`src/rtl/fetch_pkg.sv`:
```
// Shared constants and state encoding for the instruction fetch unit.
// S_FAULT is only part of the encoding when IFU_ALIGN_CHECK_EN is defined.
package fetch_pkg;

    localparam int          PC_STEP          = 2;
    localparam int          INSTR_W_DEF      = 16;
    localparam logic [15:0] DEFAULT_RESET_PC = 16'h0000;

`ifdef IFU_ALIGN_CHECK_EN
    typedef enum logic [1:0] {
        S_FETCH = 2'd0,
        S_HOLD  = 2'd1,
        S_FAULT = 2'd2
    } ifu_state_e;
`else
    typedef enum logic [1:0] {
        S_FETCH = 2'd0,
        S_HOLD  = 2'd1
    } ifu_state_e;
`endif

endpackage

```
`src/rtl/ifu_pc_reg.sv`:
```
// Program counter register: async reset to RESET_PC, redirect load, fixed-step increment.
module ifu_pc_reg
    import fetch_pkg::*;
#(
    parameter int                ADDR_W   = 16,
    parameter logic [ADDR_W-1:0] RESET_PC = ADDR_W'(DEFAULT_RESET_PC)
) (
    input  logic              clk,
    input  logic              rst_n,
    input  logic              load,
    input  logic [ADDR_W-1:0] load_val,
    input  logic              inc,
    output logic [ADDR_W-1:0] pc
);

    logic [ADDR_W-1:0] pc_q;
    logic [ADDR_W-1:0] pc_d;

    // Load wins over increment; increment wraps naturally at 2^ADDR_W.
    always_comb begin
        pc_d = pc_q;
        if (load) begin
            pc_d = load_val;
        end else if (inc) begin
            pc_d = pc_q + ADDR_W'(PC_STEP);
        end
    end

    always_ff @(posedge clk or negedge rst_n) begin
        if (!rst_n) begin
            pc_q <= RESET_PC;
        end else begin
            pc_q <= pc_d;
        end
    end

    assign pc = pc_q;

endmodule

```
`src/rtl/instruction_fetch_unit.sv`:
```
// Instruction fetch unit: fixed-latency fetch, IR valid/ready hold, redirects.
// Optional IFU_ALIGN_CHECK_EN: odd redirect targets raise a sticky fault and halt fetching.
module instruction_fetch_unit
    import fetch_pkg::*;
#(
    parameter int                ADDR_W   = 16,
    parameter int                INSTR_W  = INSTR_W_DEF,
    parameter logic [ADDR_W-1:0] RESET_PC = ADDR_W'(DEFAULT_RESET_PC),
    parameter int                MEM_WAIT = 0
) (
    input  logic               clk,
    input  logic               rst_n,
    input  logic               fetch_en,
    input  logic               pc_load,
    input  logic [ADDR_W-1:0]  pc_target,
    output logic [ADDR_W-1:0]  mem_addr,
    input  logic [INSTR_W-1:0] mem_instr,
    output logic [INSTR_W-1:0] ir,
    output logic [ADDR_W-1:0]  ir_pc,
    output logic               ir_valid,
    input  logic               ir_ready,
    output logic               misalign_fault
);

    ifu_state_e         state_q,    state_d;
    logic [2:0]         wait_cnt_q, wait_cnt_d;
    logic [INSTR_W-1:0] ir_q,       ir_d;
    logic [ADDR_W-1:0]  ir_pc_q,    ir_pc_d;
    logic               ir_valid_q, ir_valid_d;
    logic               fault_q,    fault_d;
    logic [ADDR_W-1:0]  pc;
    logic [ADDR_W-1:0]  target_even;
    logic               pc_load_en;
    logic               pc_inc;
    logic               in_fault;
    logic               bad_target;

    assign target_even = pc_target & ~ADDR_W'(1);

`ifdef IFU_ALIGN_CHECK_EN
    assign in_fault   = (state_q == S_FAULT);
    assign bad_target = pc_target[0];
`else
    assign in_fault   = 1'b0;
    assign bad_target = 1'b0;
`endif

    always_comb begin
        state_d    = state_q;
        wait_cnt_d = wait_cnt_q;
        ir_d       = ir_q;
        ir_pc_d    = ir_pc_q;
        ir_valid_d = ir_valid_q;
        fault_d    = fault_q;
        pc_load_en = 1'b0;
        pc_inc     = 1'b0;
        if (!in_fault) begin
            if (pc_load) begin
                // A redirect discards any capture or handoff happening this cycle.
                ir_valid_d = 1'b0;
                wait_cnt_d = '0;
                if (bad_target) begin
                    fault_d = 1'b1;
`ifdef IFU_ALIGN_CHECK_EN
                    state_d = S_FAULT;
`endif
                end else begin
                    pc_load_en = 1'b1;
                    state_d    = S_FETCH;
                end
            end else if (state_q == S_HOLD) begin
                if (ir_ready) begin
                    ir_valid_d = 1'b0;
                    state_d    = S_FETCH;
                end
            end else if (fetch_en) begin
                if (wait_cnt_q == 3'(MEM_WAIT)) begin
                    ir_d       = mem_instr;
                    ir_pc_d    = pc;
                    ir_valid_d = 1'b1;
                    wait_cnt_d = '0;
                    pc_inc     = 1'b1;
                    state_d    = S_HOLD;
                end else begin
                    wait_cnt_d = wait_cnt_q + 3'd1;
                end
            end
        end
    end

    always_ff @(posedge clk or negedge rst_n) begin
        if (!rst_n) begin
            state_q    <= S_FETCH;
            wait_cnt_q <= '0;
            ir_q       <= '0;
            ir_pc_q    <= '0;
            ir_valid_q <= 1'b0;
            fault_q    <= 1'b0;
        end else begin
            state_q    <= state_d;
            wait_cnt_q <= wait_cnt_d;
            ir_q       <= ir_d;
            ir_pc_q    <= ir_pc_d;
            ir_valid_q <= ir_valid_d;
            fault_q    <= fault_d;
        end
    end

    ifu_pc_reg #(
        .ADDR_W   (ADDR_W),
        .RESET_PC (RESET_PC)
    ) u_pc_reg (
        .clk      (clk),
        .rst_n    (rst_n),
        .load     (pc_load_en),
        .load_val (target_even),
        .inc      (pc_inc),
        .pc       (pc)
    );

    assign mem_addr       = pc;
    assign ir             = ir_q;
    assign ir_pc          = ir_pc_q;
    assign ir_valid       = ir_valid_q;
    assign misalign_fault = fault_q;

endmodule

```
`config.mk`:
```
export PLATFORM = asap7
export DESIGN_NAME = instruction_fetch_unit
export DESIGN_NICKNAME = d
export VERILOG_FILES = /design/src/rtl/fetch_pkg.sv /design/src/rtl/ifu_pc_reg.sv /design/src/rtl/instruction_fetch_unit.sv
export SDC_FILE = /design/constraint.sdc
export NUM_CORES = 1
export LEC_CHECK = 0
export BUFFER_PORTS_ARGS = -buffer_cell BUFx2_ASAP7_75t_R
export CORE_MARGIN = 2.5
export CORE_UTILIZATION = 58
export CORNER = BC
export CTS_BUF_LIST = BUFx4_ASAP7_75t_R
export DETAILED_ROUTE_END_ITERATION = 12
export PLACE_DENSITY = 0.88
export SYNTH_ARGS = -nofsm -noshare
export SYNTH_HDL_FRONTEND = slang
export SYNTH_SLANG_ARGS = --single-unit
```
`constraint.sdc`:
```
# times in ps, capacitances in fF
create_clock -name clk -period 410 [get_ports clk]
set_input_delay 61.5 -clock clk [delete_from_list [all_inputs] [get_ports clk]]
set_output_delay 61.5 -clock clk [all_outputs]
set_load 2 [all_outputs]
```
==> results of run 1 <==
## layout by cell type (no fill, tap or decap), types with 2 or more instances in the layout
cell type,count
OR5x1,2
TIEHIx1,50
DFFASRHQNx1,50
OR4x1,5
AOI21x1,3
INVx1,52
OA211x2,2
OA21x2,16
AO21x1,29
AO32x1,5
AND2x2,22
INVx4,2
TIELOx1,3
AND4x1,5
BUFx4,5
AND5x1,4
OR3x1,7
AND3x1,2
NOR2x1,6
OAI21x1,2
BUFx2,82
NAND2x1,17
AO221x1,4
## state kept, by name, indices dropped and copies added, names as in the netlist
name and flops:
wait_cnt_q 3, ir_pc 15, ir_valid 1, u_pc_reg.pc 15
ir 16
## where the power goes
group | leakage [nW] | switching [mW] | total [mW] | internal (mW)
Sequential | 5.79 | 0.0200 | 0.210 | 0.190
Clock | 0.560 | 0.0632 | 0.0972 | 0.0340
Combinational | 14.5 | 0.0795 | 0.151 | 0.0714
Total | 20.9 | 0.163 | 0.458 | 0.296
## per-layer routing
layer  vias to the layer above  track usage, %  part of all wire, %
M7                           -               0                    0
M6                           0               0                    0
M5                           0           2.913                  7.5
M4                          52           5.386                   18
M3                         218           11.65                   46
M2                        1484           11.23                   28
M1                        1064               -                    -
## final timing paths
check                                             from                     endpoint  slack, ps  depth (start not counted)
setup / recovery                               pc_load  u_pc_reg.pc[11]$_DFFE_PN0P_        166                          6
hold / removal                                ir_ready         ir_valid$_DFFE_PN0P_         30                          3
setup reg to reg                  ir_valid$_DFFE_PN0P_  u_pc_reg.pc[11]$_DFFE_PN0P_        170                          5
hold reg to reg            u_pc_reg.pc[14]$_DFFE_PN0P_  u_pc_reg.pc[14]$_DFFE_PN0P_         40                          1
max in group asynchronous                        rst_n    wait_cnt_q[2]$_DFFE_PN0P_        327                          1
min in group asynchronous                        rst_n        ir_pc[12]$_DFFE_PN0P_         41                          1
## layout make-up
class,count,area (um^2)
clock buffers,5,0.5103
clock inverters,3,0.2479
fillers,322,13.54
inverters,52,2.274
multi-input cells,144,14.41
flip-flops and latches,50,18.95
well taps,56,1.633
tie cells,53,2.318
repair buffers,83,6.124
## tightest hold or removal path, cell delays in order
cell     delay, ps
BUFx2           10
OR3x1           11
NAND2x1          6
## through the flow
| step | util, % | power, mW |
|---|---|---|
| finish | 77.43 | 0.4582 |
| global route | 77.43 | 0.4754 |
| CTS | 77.43 | 0.4610 |
| detailed placement | 76.17 | 0.3672 |
| global placement | 76.17 | 0.3643 |
| floorplan | - | 0.3126 |
## cells by family (layout without fill, tap and decap cells)
| family | count (synthesis) | after routing | share of synthesized area (%) |
|---|---|---|---|
| AOI/OAI and AO/OA | 64 | 64 | 17.97 |
| and+or+nand+nor | 78 | 78 | 19.94 |
| other | 2 | 53 | 0.2355 |
| DFF | 50 | 50 | 51.02 |
| xor gates and xnor gates | 2 | 2 | 0.8634 |
| buffers and inverters | 70 | 143 | 9.969 |
==> qor.csv, run 1 <==
metric,value,unit
outcome,finished clean,
gr usage total,6.285,%
clk root buf,BUFx4,
CP max stage delay,47,ps
vias after detailed routing,2818,
area grow syn2layout,25.08,%
DRC,0,
critical setup path kind,input pin to register,
post-route ant nets,0,
Setup WS post-layout,166.0,ps
clk buf depth,2,
crit path time final,244.0,ps
Post-DP HPWL,694.8,um
port bufs,82,
worst-skew pair later-pin latency,44,ps
GP Congestion,0.5417,
Top Ports,87,
Setup crit end kind,register,
main area contributors after synthesis,"DFFASRHQNx1, AO21x1, INVx1",
RSZ-0062 raised after global routing,false,
Placed Cells,438,
Final Non-Filler Cells,446,
"count leader, synth",INVx1,
mapped cell area,37.15,um^2
Clock Sinks,50,
"area leader, netlist",DFFASRHQNx1,
Power per Cell Area,9862,nW/um^2
GR Overflow Total,0,
synth cell count leaders,"INVx1, DFFASRHQNx1, AO21x1",
crit-path max FO,54,
number of buffers inserted by post-CTS setup repair,0,
post-synthesis sequential area ratio,51.02,%
Yosys reg bits,50,
Hold Path Class,input pin to register,
Die Area,169.1,um^2
Initial Util,61.91,%
synth warn,1,
Initial DRT Pass Iterations,4,
leakage power,20.90,nW
WHS,30.38,ps
worst path cell trace,BUFx2 > INVx1 > AND3x1 > BUFx6f > AND5x1 > AO221x1,
final wirelength,880,um
pre-CTS WS,126.0,ps
WL M3,401,um
Die W,13.00,um
CP required,441,ps
critical path startpoint category,input pin,
share of post-route cells with drive strength above 1,36.41,%
ys async rst share,100.0,%
total core area,60.01,um^2
Peak VDD IR,3073,uV
crit path DAT,275,ps
post_cts resized,0,
first-pass GRT wire length,1347,um
ys flop type,DFFASRHQNx1,
DR iter-0 viols,113,
routed length on M2,250,um
M4 wire len,161,um
Crit path max-delay family,buffers and inverters,
n_diodes,0,
Synth top area share,51.02,%
largest net degree at the start of global routing,55,
H-tree depth,2,
vias in the first global route,2669,
Synth Instances,266,
Final Hold Vio Count,0,
Num CTS Buffers,5,
hold buffer count at CTS,0,
period utilization,59.51,%
setup tns final,0,ps
Synth cell types,36,
Worst Tran Pin Value,174.4,ps
Max Cap Viol,0,
Worst Path Buf+Inv,3,
final setup vio count,0,
design area,46.47,um^2
Setup Skew,2.907,ps
routed vias/inst,6.318,
CTS tree,done,
"slowest stage cell, crit path",AND3x1,
Die Y,13.00,um
Final Max Slew Viols,0,
Syn Area/Cell,0.1397,um^2
clock transition at the registers of the reported paths,21,ps
final net count,426,
routed len/inst,1.973,um
f_max,4099,MHz
row count,28,
Rel. slew slack,45.51,%
placed cell areas,45.71,um^2
Power figures use the tool's default switching activity.
==> run 2: changes to the inputs <==
--- a/config.mk
+++ b/config.mk
@@ -7,11 +7,11 @@
 export LEC_CHECK = 0
 export BUFFER_PORTS_ARGS = -buffer_cell BUFx2_ASAP7_75t_R
 export CORE_MARGIN = 2.5
-export CORE_UTILIZATION = 58
+export CORE_UTILIZATION = 54
 export CORNER = BC
 export CTS_BUF_LIST = BUFx4_ASAP7_75t_R
 export DETAILED_ROUTE_END_ITERATION = 12
-export PLACE_DENSITY = 0.88
+export PLACE_DENSITY = 0.83
 export SYNTH_ARGS = -nofsm -noshare
 export SYNTH_HDL_FRONTEND = slang
 export SYNTH_SLANG_ARGS = --single-unit
==> constraint.sdc (replaced) <==
# times in ps, capacitances in fF
create_clock -name clk -period 230 [get_ports clk]
set_input_delay 34.5 -clock clk [delete_from_list [all_inputs] [get_ports clk]]
set_output_delay 34.5 -clock clk [all_outputs]
set_load 2 [all_outputs]
==> qor.csv, run 2 (same netlist as run 1, synthesis figures left out) <==
metric,value,unit
Hold Path Class,input pin to register,
Final Max Slew Viols,0,
period utilization,87.95,%
Setup crit end kind,register,
Initial DRT Pass Iterations,4,
Rel. slew slack,42.30,%
number of buffers inserted by post-CTS setup repair,0,
row count,29,
Num CTS Buffers,5,
area grow syn2layout,27.59,%
"slowest stage cell, crit path",DFFASRHQNx1,
Worst Tran Pin Value,184.6,ps
first-pass GRT wire length,1371,um
Placed Cells,449,
routed len/inst,1.921,um
Top Ports,87,
leakage power,21.69,nW
Initial Util,57.80,%
vias after detailed routing,2834,
largest net degree at the start of global routing,51,
port bufs,82,
crit path time final,202.3,ps
hold buffer count at CTS,0,
Setup Skew,3.051,ps
Die Y,13.29,um
Die Area,176.7,um^2
Die W,13.29,um
CTS tree,done,
WHS Path Cells,3,
GP Congestion,0.5468,
Power per Cell Area,17450,nW/um^2
WP depth,5,
n_diodes,0,
Crit path max-delay family,simple AND/OR/NAND/NOR gates,
Final Total Pwr,0.8272,mW
Final Hold Vio Count,0,
GR Overflow Total,0,
critical setup path kind,register to register,
fin util,73.75,%
Final Non-Filler Cells,457,
gr usage total,5.975,%
final net count,435,
worst-skew pair later-pin latency,43,ps
post_cts resized,0,
most frequent cells in the layout,"BUFx2, INVx1, DFFASRHQNx1, TIEHIx1, AO21x1",
M4 wire len,127,um
setup tns final,0,ps
worst path cell trace,AND4x1 > AND3x1 > BUFx6f > AND5x1 > AO221x1,
crit-path max FO,24,
Post-DP HPWL,699.9,um
clock transition at the registers of the reported paths,20,ps
CP max stage delay,56,ps
Max Cap Viol,0,
final setup vio count,0,
clk root buf,BUFx4,
crit path DAT,232,ps
Clock Sinks,50,
"most common cell after layout, fill and taps aside",BUFx2,
CP required,260,ps
total core area,64.27,um^2
DR iter-0 viols,133,
final wirelength,878,um
vias in the first global route,2657,
clk buf depth,2,
Peak VDD IR,4653,uV
RSZ-0062 raised after global routing,false,
design area,47.40,um^2
f_max,4943,MHz
share of post-route cells with drive strength above 1,37.84,%
H-tree depth,2,
Worst Path Buf+Inv,1,
outcome,finished clean,
routed vias/inst,6.201,
post-route ant nets,0,
DRC,0,
critical path startpoint category,register,
placed cell areas,46.61,um^2
Worst Reg-to-Reg Cells,5,
WL M3,382,um
number of flip-flops in the largest register,16,
routed length on M2,292,um
[run 2: cell count changes in the layout (fill, tap and decap cells not counted), sizes merged]
| cell | change |
|---|---|
| BUF | +11 |
| INV | -2 |
[run 2: final timing paths]
check | startpoint | end | slack (ps)
hold / removal | ir_ready | ir_valid$_DFFE_PN0P_ | 3
max in group asynchronous | rst_n | u_pc_reg.pc[9]$_DFFE_PN0P_ | 171
setup / recovery | ir_valid$_DFFE_PN0P_ | u_pc_reg.pc[12]$_DFFE_PN0P_ | 28
min in group asynchronous | rst_n | wait_cnt_q[0]$_DFFE_PN0P_ | 11
setup reg to reg | ir_valid$_DFFE_PN0P_ | u_pc_reg.pc[12]$_DFFE_PN0P_ | 28
hold reg to reg | u_pc_reg.pc[14]$_DFFE_PN0P_ | u_pc_reg.pc[14]$_DFFE_PN0P_ | 41
[run 2: routing by layer]
metal,up-vias,part of all wire (%),track usage [%]
M6,0,0,0
M2,1496,33,12.05
M3,204,44,10.31
M5,0,8.7,3.389
M1,1082,-,-
M4,52,14,3.972
M7,-,0,0
[run 2: tightest hold or removal path: cells and delay by family]
family                 cells  cell delay (ps)
and+or+nand+nor            2               16
buffers and inverters      1               10
[run 2: stage by stage]
step / worst slack (ps) / hold slack [ps]
2_1_floorplan: 44.05 / 17.60
3_3_place_gp: 32.23 / 39.43
3_5_place_dp: 32.61 / 39.97
4_1_cts: 29.98 / 2.592
5_1_grt: 23.74 / 3.164
6_report: 27.71 / 3.017
[run 2: layout make-up]
type,instances,area (um^2)
inverters,52,2.274
flip-flops and latches,50,18.95
multi-input cells,144,14.41
clock buffers,7,0.7144
fillers,373,16.87
clock inverters,1,0.07290
tie cells,53,2.318
repair buffers,92,6.969
well taps,58,1.691
[run 2: where the power goes]
group          switching [mW]  internal [mW]
Sequential             0.0285          0.339
Clock                   0.102         0.0753
Combinational           0.149          0.134
Total                   0.279          0.548
==> run 3: changes to the inputs <==
--- a/config.mk
+++ b/config.mk
@@ -7,11 +7,11 @@
 export LEC_CHECK = 0
 export BUFFER_PORTS_ARGS = -buffer_cell BUFx2_ASAP7_75t_R
 export CORE_MARGIN = 2.5
-export CORE_UTILIZATION = 54
+export CORE_UTILIZATION = 58
 export CORNER = BC
 export CTS_BUF_LIST = BUFx4_ASAP7_75t_R
 export DETAILED_ROUTE_END_ITERATION = 12
-export PLACE_DENSITY = 0.83
+export PLACE_DENSITY = 0.88
 export SYNTH_ARGS = -nofsm -noshare
 export SYNTH_HDL_FRONTEND = slang
 export SYNTH_SLANG_ARGS = --single-unit
==> constraint.sdc (replaced) <==
# times in ps, capacitances in fF
create_clock -name clk -period 250 [get_ports clk]
set_input_delay 37.5 -clock clk [delete_from_list [all_inputs] [get_ports clk]]
set_output_delay 37.5 -clock clk [all_outputs]
set_load 2 [all_outputs]
==> qor.csv, run 3 (same netlist as run 1, synthesis figures left out) <==
metric,value,unit
outcome,finished clean,
DR iter-0 viols,119,
routed len/inst,1.953,um
H-tree depth,2,
final net count,431,
leakage power,21.30,nW
Setup WS post-layout,31.64,ps
CTS tree,done,
fin util,78.18,%
worst-skew pair later-pin latency,44,ps
CP required,282,ps
Final Max Slew Viols,0,
Die Y,13.00,um
Initial Util,61.91,%
final setup vio count,0,
pre-CTS WS,42.51,ps
M4 wire len,158,um
Placed Cells,443,
critical path startpoint category,register,
Power per Cell Area,16160,nW/um^2
Die W,13.00,um
"most common cell after layout, fill and taps aside",BUFx2,
post_cts resized,0,
gr usage total,6.227,%
setup tns final,0,ps
WL M3,391,um
post-route ant nets,0,
critical setup path kind,register to register,
final wirelength,881,um
GP Congestion,0.5429,
Clock Sinks,50,
clk buf depth,2,
WHS,5.890,ps
most frequent cells in the layout,"BUFx2, INVx1, DFFASRHQNx1, TIEHIx1, AO21x1",
placed cell areas,46.15,um^2
Num CTS Buffers,5,
largest net degree at the start of global routing,66,
hold buffer count at CTS,0,
Top Ports,87,
period utilization,87.34,%
crit path DAT,250,ps
Hold Path Class,input pin to register,
Setup Skew,3.226,ps
crit-path max FO,65,
first-pass GRT wire length,1344,um
Final Total Pwr,0.7581,mW
area grow syn2layout,26.29,%
Initial DRT Pass Iterations,3,
Peak VDD IR,3551,uV
Final Hold Vio Count,0,
RSZ-0062 raised after global routing,false,
vias in the first global route,2747,
number of buffers inserted by post-CTS setup repair,0,
Layout fillers,318,
design area,46.92,um^2
Rel. slew slack,46.42,%
DRC,0,
total core area,60.01,um^2
f_max,4580,MHz
Worst Tran Pin Value,171.4,ps
clk root buf,BUFx4,
Setup crit end kind,register,
vias after detailed routing,2872,
Final Non-Filler Cells,451,
routed vias/inst,6.368,
row count,28,
share of post-route cells with drive strength above 1,37.22,%
Max Cap Viol,0,
port bufs,82,
crit path time final,218.4,ps
number of flip-flops in the largest register,16,
Post-DP HPWL,684.9,um
n_diodes,0,
routed length on M2,261,um
clock transition at the registers of the reported paths,20,ps
Die Area,169.1,um^2
GR Overflow Total,0,
==> run 3: final timing paths <==
| path | startpoint | to | slack [ps] | depth (start not counted) |
|---|---|---|---|---|
| setup / recovery | ir_valid$_DFFE_PN0P_ | u_pc_reg.pc[8]$_DFFE_PN0P_ | 32 | 5 |
| hold / removal | ir_ready | ir_valid$_DFFE_PN0P_ | 6 | 3 |
| setup reg to reg | ir_valid$_DFFE_PN0P_ | u_pc_reg.pc[8]$_DFFE_PN0P_ | 32 | 5 |
| hold reg to reg | ir_pc[2]$_DFFE_PN0P_ | ir_pc[2]$_DFFE_PN0P_ | 40 | 1 |
| max in group asynchronous | rst_n | ir[2]$_DFFE_PN0P_ | 192 | 1 |
| min in group asynchronous | rst_n | ir_pc[12]$_DFFE_PN0P_ | 19 | 1 |
==> run 3: where the power goes <==
part	internal [mW]	switching [mW]
logic	0.120	0.135
clock network	0.0625	0.100
registers	0.312	0.0280
==> run 3: layer usage <==
metal	share of wire, %	up-vias	track usage (%)
M1	-	1074	-
M2	30	1519	11.59
M3	44	224	11.57
M4	18	55	4.623
M5	7.8	0	3.035
M6	0	0	0
M7	0	-	0
==> run 3: layout make-up <==
type	instances	area [um^2]	area share, %
Sequential cell	50	18.95	40.40
Tie cell	53	2.318	4.941
Clock buffer	6	0.6124	1.305
Inverter	52	2.274	4.848
Multi-Input combinational cell	144	14.41	30.70
Timing Repair Buffer	88	6.561	13.98
Clock inverter	2	0.1604	0.3418
Tap cell	56	1.633	3.480
==> run 3: worst max-delay path, cell delays in order, from the launching register on <==
cell and delay, ps:
DFFASRHQNx1 55, AND4x1 31, AND3x1 21, BUFx6f 28, AND4x2 34, AO221x1 15
